### config.mk
export PLATFORM = asap7
export DESIGN_NAME = operand_axis_split
export DESIGN_NICKNAME = d
export VERILOG_FILES = /design/src/rtl/operand_axis_split.sv
export SDC_FILE = /design/constraint.sdc
export NUM_CORES = 1
export LEC_CHECK = 0
export BUFFER_PORTS_ARGS = -buffer_cell BUFx2_ASAP7_75t_R
export CORE_MARGIN = 1
export CORE_UTILIZATION = 48
export CORNER = TC
export DETAILED_ROUTE_END_ITERATION = 10
export GPL_ROUTABILITY_DRIVEN = 0
export PLACE_DENSITY = 0.81
export SYNTH_ARGS = -nofsm -noshare
export SYNTH_HDL_FRONTEND = slang
export SYNTH_SLANG_ARGS = --single-unit
### constraint.sdc
# times in ps, capacitances in fF
create_clock -name ACLK_I -period 220 [get_ports ACLK_I]
set_input_delay 44 -clock ACLK_I [delete_from_list [all_inputs] [get_ports ACLK_I]]
set_output_delay 44 -clock ACLK_I [all_outputs]
set_load 2 [all_outputs]
### src/rtl/operand_axis_split.sv
// Splits a packed operand pair into two independently buffered AXI-Stream outputs.
// Both FIFOs are written on the same edge, so output beats stay paired by position.
module operand_axis_split_fifo #(
  parameter int W     = 8,
  parameter int DEPTH = 2
) (
  input  logic         clk,
  input  logic         rst_n,
  input  logic         i_push,
  input  logic [W-1:0] i_data,
  input  logic         i_ready,
  output logic         o_valid,
  output logic         o_full,
  output logic [W-1:0] o_data
);
  localparam int AW = (DEPTH > 1) ? $clog2(DEPTH) : 1;
  localparam logic [AW:0] FULL = (AW+1)'(DEPTH);

  logic [W-1:0]  r_mem [DEPTH];
  logic [AW-1:0] r_wptr;
  logic [AW-1:0] r_rptr;
  logic [AW:0]   r_count;
  logic          w_pop;

  assign w_pop   = (r_count != '0) & i_ready;
  assign o_valid = (r_count != '0);
  assign o_full  = (r_count == FULL);
  assign o_data  = r_mem[r_rptr];

  // Pointers wrap naturally since DEPTH is a power of two.
  always_ff @(posedge clk or negedge rst_n) begin
    if (!rst_n) begin
      for (int i = 0; i < DEPTH; i++)
        r_mem[i] <= '0;
      r_wptr  <= '0;
      r_rptr  <= '0;
      r_count <= '0;
    end else begin
      if (i_push) begin
        r_mem[r_wptr] <= i_data;
        r_wptr        <= r_wptr + AW'(1);
      end
      if (w_pop)
        r_rptr <= r_rptr + AW'(1);
      unique case ({i_push, w_pop})
        2'b10:   r_count <= r_count + (AW+1)'(1);
        2'b01:   r_count <= r_count - (AW+1)'(1);
        default: r_count <= r_count;
      endcase
    end
  end
endmodule

module operand_axis_split #(
  parameter int ADDER_WIDTH    = 4,
  parameter int OUT_AXIS_WIDTH = 8,
  parameter int FIFO_DEPTH     = 2
) (
  input  logic                        ACLK_I,
  input  logic                        ARST_N,
  input  logic [2*OUT_AXIS_WIDTH-1:0] data_i_tdata,
  input  logic                        data_i_tvalid,
  output logic                        data_i_tready,
  output logic [OUT_AXIS_WIDTH-1:0]   data1_o_tdata,
  output logic                        data1_o_tvalid,
  input  logic                        data1_o_tready,
  output logic [OUT_AXIS_WIDTH-1:0]   data2_o_tdata,
  output logic                        data2_o_tvalid,
  input  logic                        data2_o_tready
);
  logic [OUT_AXIS_WIDTH-1:0] w_op1;
  logic [OUT_AXIS_WIDTH-1:0] w_op2;
  logic                      w_push;
  logic                      w_full1;
  logic                      w_full2;
  logic                      w_unused;

  always_comb begin
    w_op1 = '0;
    w_op2 = '0;
    w_op1[ADDER_WIDTH-1:0] = data_i_tdata[ADDER_WIDTH-1:0];
    w_op2[ADDER_WIDTH-1:0] = data_i_tdata[OUT_AXIS_WIDTH +: ADDER_WIDTH];
  end

  assign w_unused = ^data_i_tdata;

  // Ready depends only on registered fill levels, never on output readies.
  assign data_i_tready = ~w_full1 & ~w_full2;
  assign w_push        = data_i_tvalid & data_i_tready;

  operand_axis_split_fifo #(
    .W     (OUT_AXIS_WIDTH),
    .DEPTH (FIFO_DEPTH)
  ) u_fifo1 (
    .clk     (ACLK_I),
    .rst_n   (ARST_N),
    .i_push  (w_push),
    .i_data  (w_op1),
    .i_ready (data1_o_tready),
    .o_valid (data1_o_tvalid),
    .o_full  (w_full1),
    .o_data  (data1_o_tdata)
  );

  operand_axis_split_fifo #(
    .W     (OUT_AXIS_WIDTH),
    .DEPTH (FIFO_DEPTH)
  ) u_fifo2 (
    .clk     (ACLK_I),
    .rst_n   (ARST_N),
    .i_push  (w_push),
    .i_data  (w_op2),
    .i_ready (data2_o_tready),
    .o_valid (data2_o_tvalid),
    .o_full  (w_full2),
    .o_data  (data2_o_tdata)
  );
endmodule

==> flow_metrics.py <==
metrics = {
    "timing": {
        "hold_violations": 0,
        "slew_headroom_pct": 67.9,
        "fin_setup_tns_ps": -229,
        "max_freq_ghz": 4.06,
        "fin_crit_sh_pct": 112,
        "hold_slack_ps": 2.02,
        "fin_crit_ps": 246,
        "worst_pin_slew_ps": 103,
        "rsz0062_at_grt": "true",
        "fin_worst_skew_ps": 4.97,
        "fin_ws_ps": -26.1,
        "drv_slew": 0,
        "finalSetupViolations": 12,
    },
    "setup_path": {
        "start_kind": "flip-flop",
        "arrival_ps": 202,
        "path_max_fanout": 4,
        "criticalPathCategory": "flip-flop to primary output",
        "cp-end-kind": "primary output",
        "required_ps": 176,
    },
    "power_and_ir_drop": {
        "comb_power_share_pct": 60.4,
        "max-vdd-ir-drop_mv": 9.79,
        "power_frac_clock_pct": 8.1,
        "switching_share_pct": 35.2,
        "p_seq_share_pct": 31.5,
        "power.density_nw_per_um2": 33500,
        "internal-power_uw": 545,
        "p_leak_uw": 0.0174,
        "switchingPower_uw": 296,
    },
    "global_routing": {
        "grt_max_degree": 25,
        "gr-total-overflow": 0,
        "grt.total_usage_pct": 6.32,
        "grt_pass1_vias": 1338,
        "grt_pass1_wl_um": 559,
    },
    "cts": {
        "cts.clk_slew.worst_paths_ps": 41,
        "clk_latency_ps": 49,
        "cts_tree": "built",
        "cts_buffer_depth": 2,
        "clock-sinks": 24,
        "h-tree-depth": 1,
        "cts_root_buf": "BUFx2",
        "numCtsBuffers": 3,
        "hold_buffers": 0,
    },
    "routing": {
        "routedWlPerCell_um": 1.42,
        "drt-m2-wl_um": 117,
        "drt-pass1-iter-count": 2,
        "wl_um": 344,
        "drt_iter0_markers": 34,
        "dr_wl_m4_um": 26,
        "ant_nets": 0,
        "wl_m3_um": 181,
        "drc": 0,
        "num_vias": 1365,
        "vias_per_cell": 5.64,
    },
    "synth": {
        "netlist.area_leader.share_pct": 46.7,
        "synth_area_leaders": "DFFASRHQNx1, OA21x2, NAND2x1",
        "ys_ff_latch": 24,
        "avgSynthCellArea_um2": 0.143,
        "syn-cell-area_um2": 19.5,
        "syn_inst": 136,
        "synth_cell_types": 23,
        "synth_top_area_cell": "DFFASRHQNx1",
        "seq_area_frac_synth_pct": 46.7,
        "yosys_warnings": 1,
    },
    "final_layout": {
        "layout_commonest_cell": "OA21x2",
        "drive_above_1_share_pct": 47.4,
        "fin_cells": 242,
        "areaGrowthSynthToFinish_pct": 29.1,
        "layout.cell_area.non_filler_um2": 25.1,
        "finish.utilization_pct": 64.0,
        "fill_cells": 215,
        "n_antenna_cell": 0,
        "final_net_count": 218,
        "final_cell_mix": "OA21x2, BUFx3, DFFASRHQNx1, TIEHIx1, NAND2x1",
    },
    "flow_run": {
        "cap_violations": 0,
    },
    "status": {
        "status": "finished with violations",
        "violations": "setup timing",
    },
    "placement": {
        "dpl.cell_count": 227,
        "hpwlAfterDp_um": 256,
        "place_area_um2": 23.1,
        "io_buffer_count": 23,
    },
    "floorplanning": {
        "io_pins": 40,
        "rows": 23,
        "die_w_um": 8.37,
        "core_area_um2": 39.2,
        "die_h_um": 8.37,
        "start_util_pct": 49.6,
        "die_area_um2": 70.0,
    },
    "worst_hold_path": {
        "worstHoldPathType": "primary input to asynchronous set/reset pin",
    },
}
-- timing repair --
| item | in CTS | in global routing |
|---|---|---|
| resized for setup | 19 | 2 |
| endpoints found under the setup margin | 11 | 22 |
| pin swaps | 2 | 2 |
| setup buffers | 9 | 2 |
-- path summary, 6_finish.rpt --
| path | slack (ps) | cells after the start | end | start |
|---|---|---|---|---|
| min in group ACLK_I | 10 | 2 | u_fifo2.r_mem[11] | data_i_tdata[11] |
| setup / recovery | -26 | 4 | data_i_tready | u_fifo2.r_count[0] |
| hold / removal | 2 | 1 | u_fifo1.r_mem[1] | ARST_N |
| setup reg to reg | -2 | 6 | u_fifo2.r_count[0] | u_fifo2.r_count[0] |
| max in group asynchronous | 192 | 1 | u_fifo2.r_wptr | ARST_N |
| hold reg to reg | 70 | 2 | u_fifo1.r_mem[2] | u_fifo1.r_mem[2] |
-- synth_stat cells --
library cell  count
BUFx6f            1
TIELOx1           1
NAND2x1          22
OA21x2           27
OR3x1             9
INVx3             1
AND5x1            1
TIEHIx1           1
OA211x2           1
AND2x2            3
NOR2x2            2
DFFASRHQNx1      24
OAI21x1           1
AO21x1            3
XNOR2x2           2
OR2x2             1
BUFx12f           1
BUFx2            12
INVx2             1
BUFx3             2
XOR2x2            4
INVx1            13
AO221x1           3
-- per-stage QoR --
| step | worst slack (ps) | total power [uW] |
|---|---|---|
| after CTS | -26.6 | 831 |
| after global routing | -33.1 | 867 |
| after detailed placement | 10.5 | 691 |
| after global placement | 11.6 | 680 |
| after floorplan | 2.93 | 613 |
| final | -26.1 | 840 |
-- worst max-delay path, cell delays in order, from the launching register on --
cell and delay [ps]:
DFFASRHQNx1 70, BUFx3 26, NAND2x2 15, OA21x2 25, BUFx6f 16
-- flip-flops by register name (all words and copies together) (netlist names) --
register / cells
u_fifo1.r_mem: 8
u_fifo2.r_mem: 8
u_fifo1.r_count: 2
u_fifo2.r_count: 2
u_fifo1.r_rptr: 1
u_fifo1.r_wptr: 1
u_fifo2.r_rptr: 1
u_fifo2.r_wptr: 1
-- final cells by class --
| cell class | count | area, um2 | share of cell area, % |
|---|---|---|---|
| repair buffers | 42 | 3.85 | 15.3 |
| clock buffers | 4 | 0.394 | 1.57 |
| inverters | 15 | 0.729 | 2.90 |
| tie cells | 32 | 1.40 | 5.57 |
| well taps | 46 | 1.34 | 5.34 |
| flip-flops and latches | 24 | 9.10 | 36.2 |
| multi-input cells | 79 | 8.31 | 33.1 |
-- power groups by stage --
stage / registers (uW) / logic, uW / clock network, uW
floorplan: 271 / 342 / 0
global placement: 287 / 393 / 0
detailed placement: 289 / 402 / 0
CTS: 267 / 497 / 66.9
global route: 268 / 529 / 70.3
finish: 265 / 508 / 67.7
-- metal layers --
metal	track usage [%]	part of all wire, %	vias up
M1	-	-	516
M2	12.5	34	752
M3	13.7	53	73
M4	1.81	7.6	24
M5	2.86	5.5	0
M6	0	0	0
M7	0	0	-
-- logic make-up after synthesis --
group / Yosys count / share of synthesized area, %
and+or+nand+nor: 38 / 17.8
AOI/OAI and AO/OA: 35 / 19.0
buffers and inverters: 31 / 11.1
DFF: 24 / 46.7
xor gates and xnor gates: 6 / 4.94
other: 2 / 0.449
No activity file was read; power rests on OpenSTA's default activity.
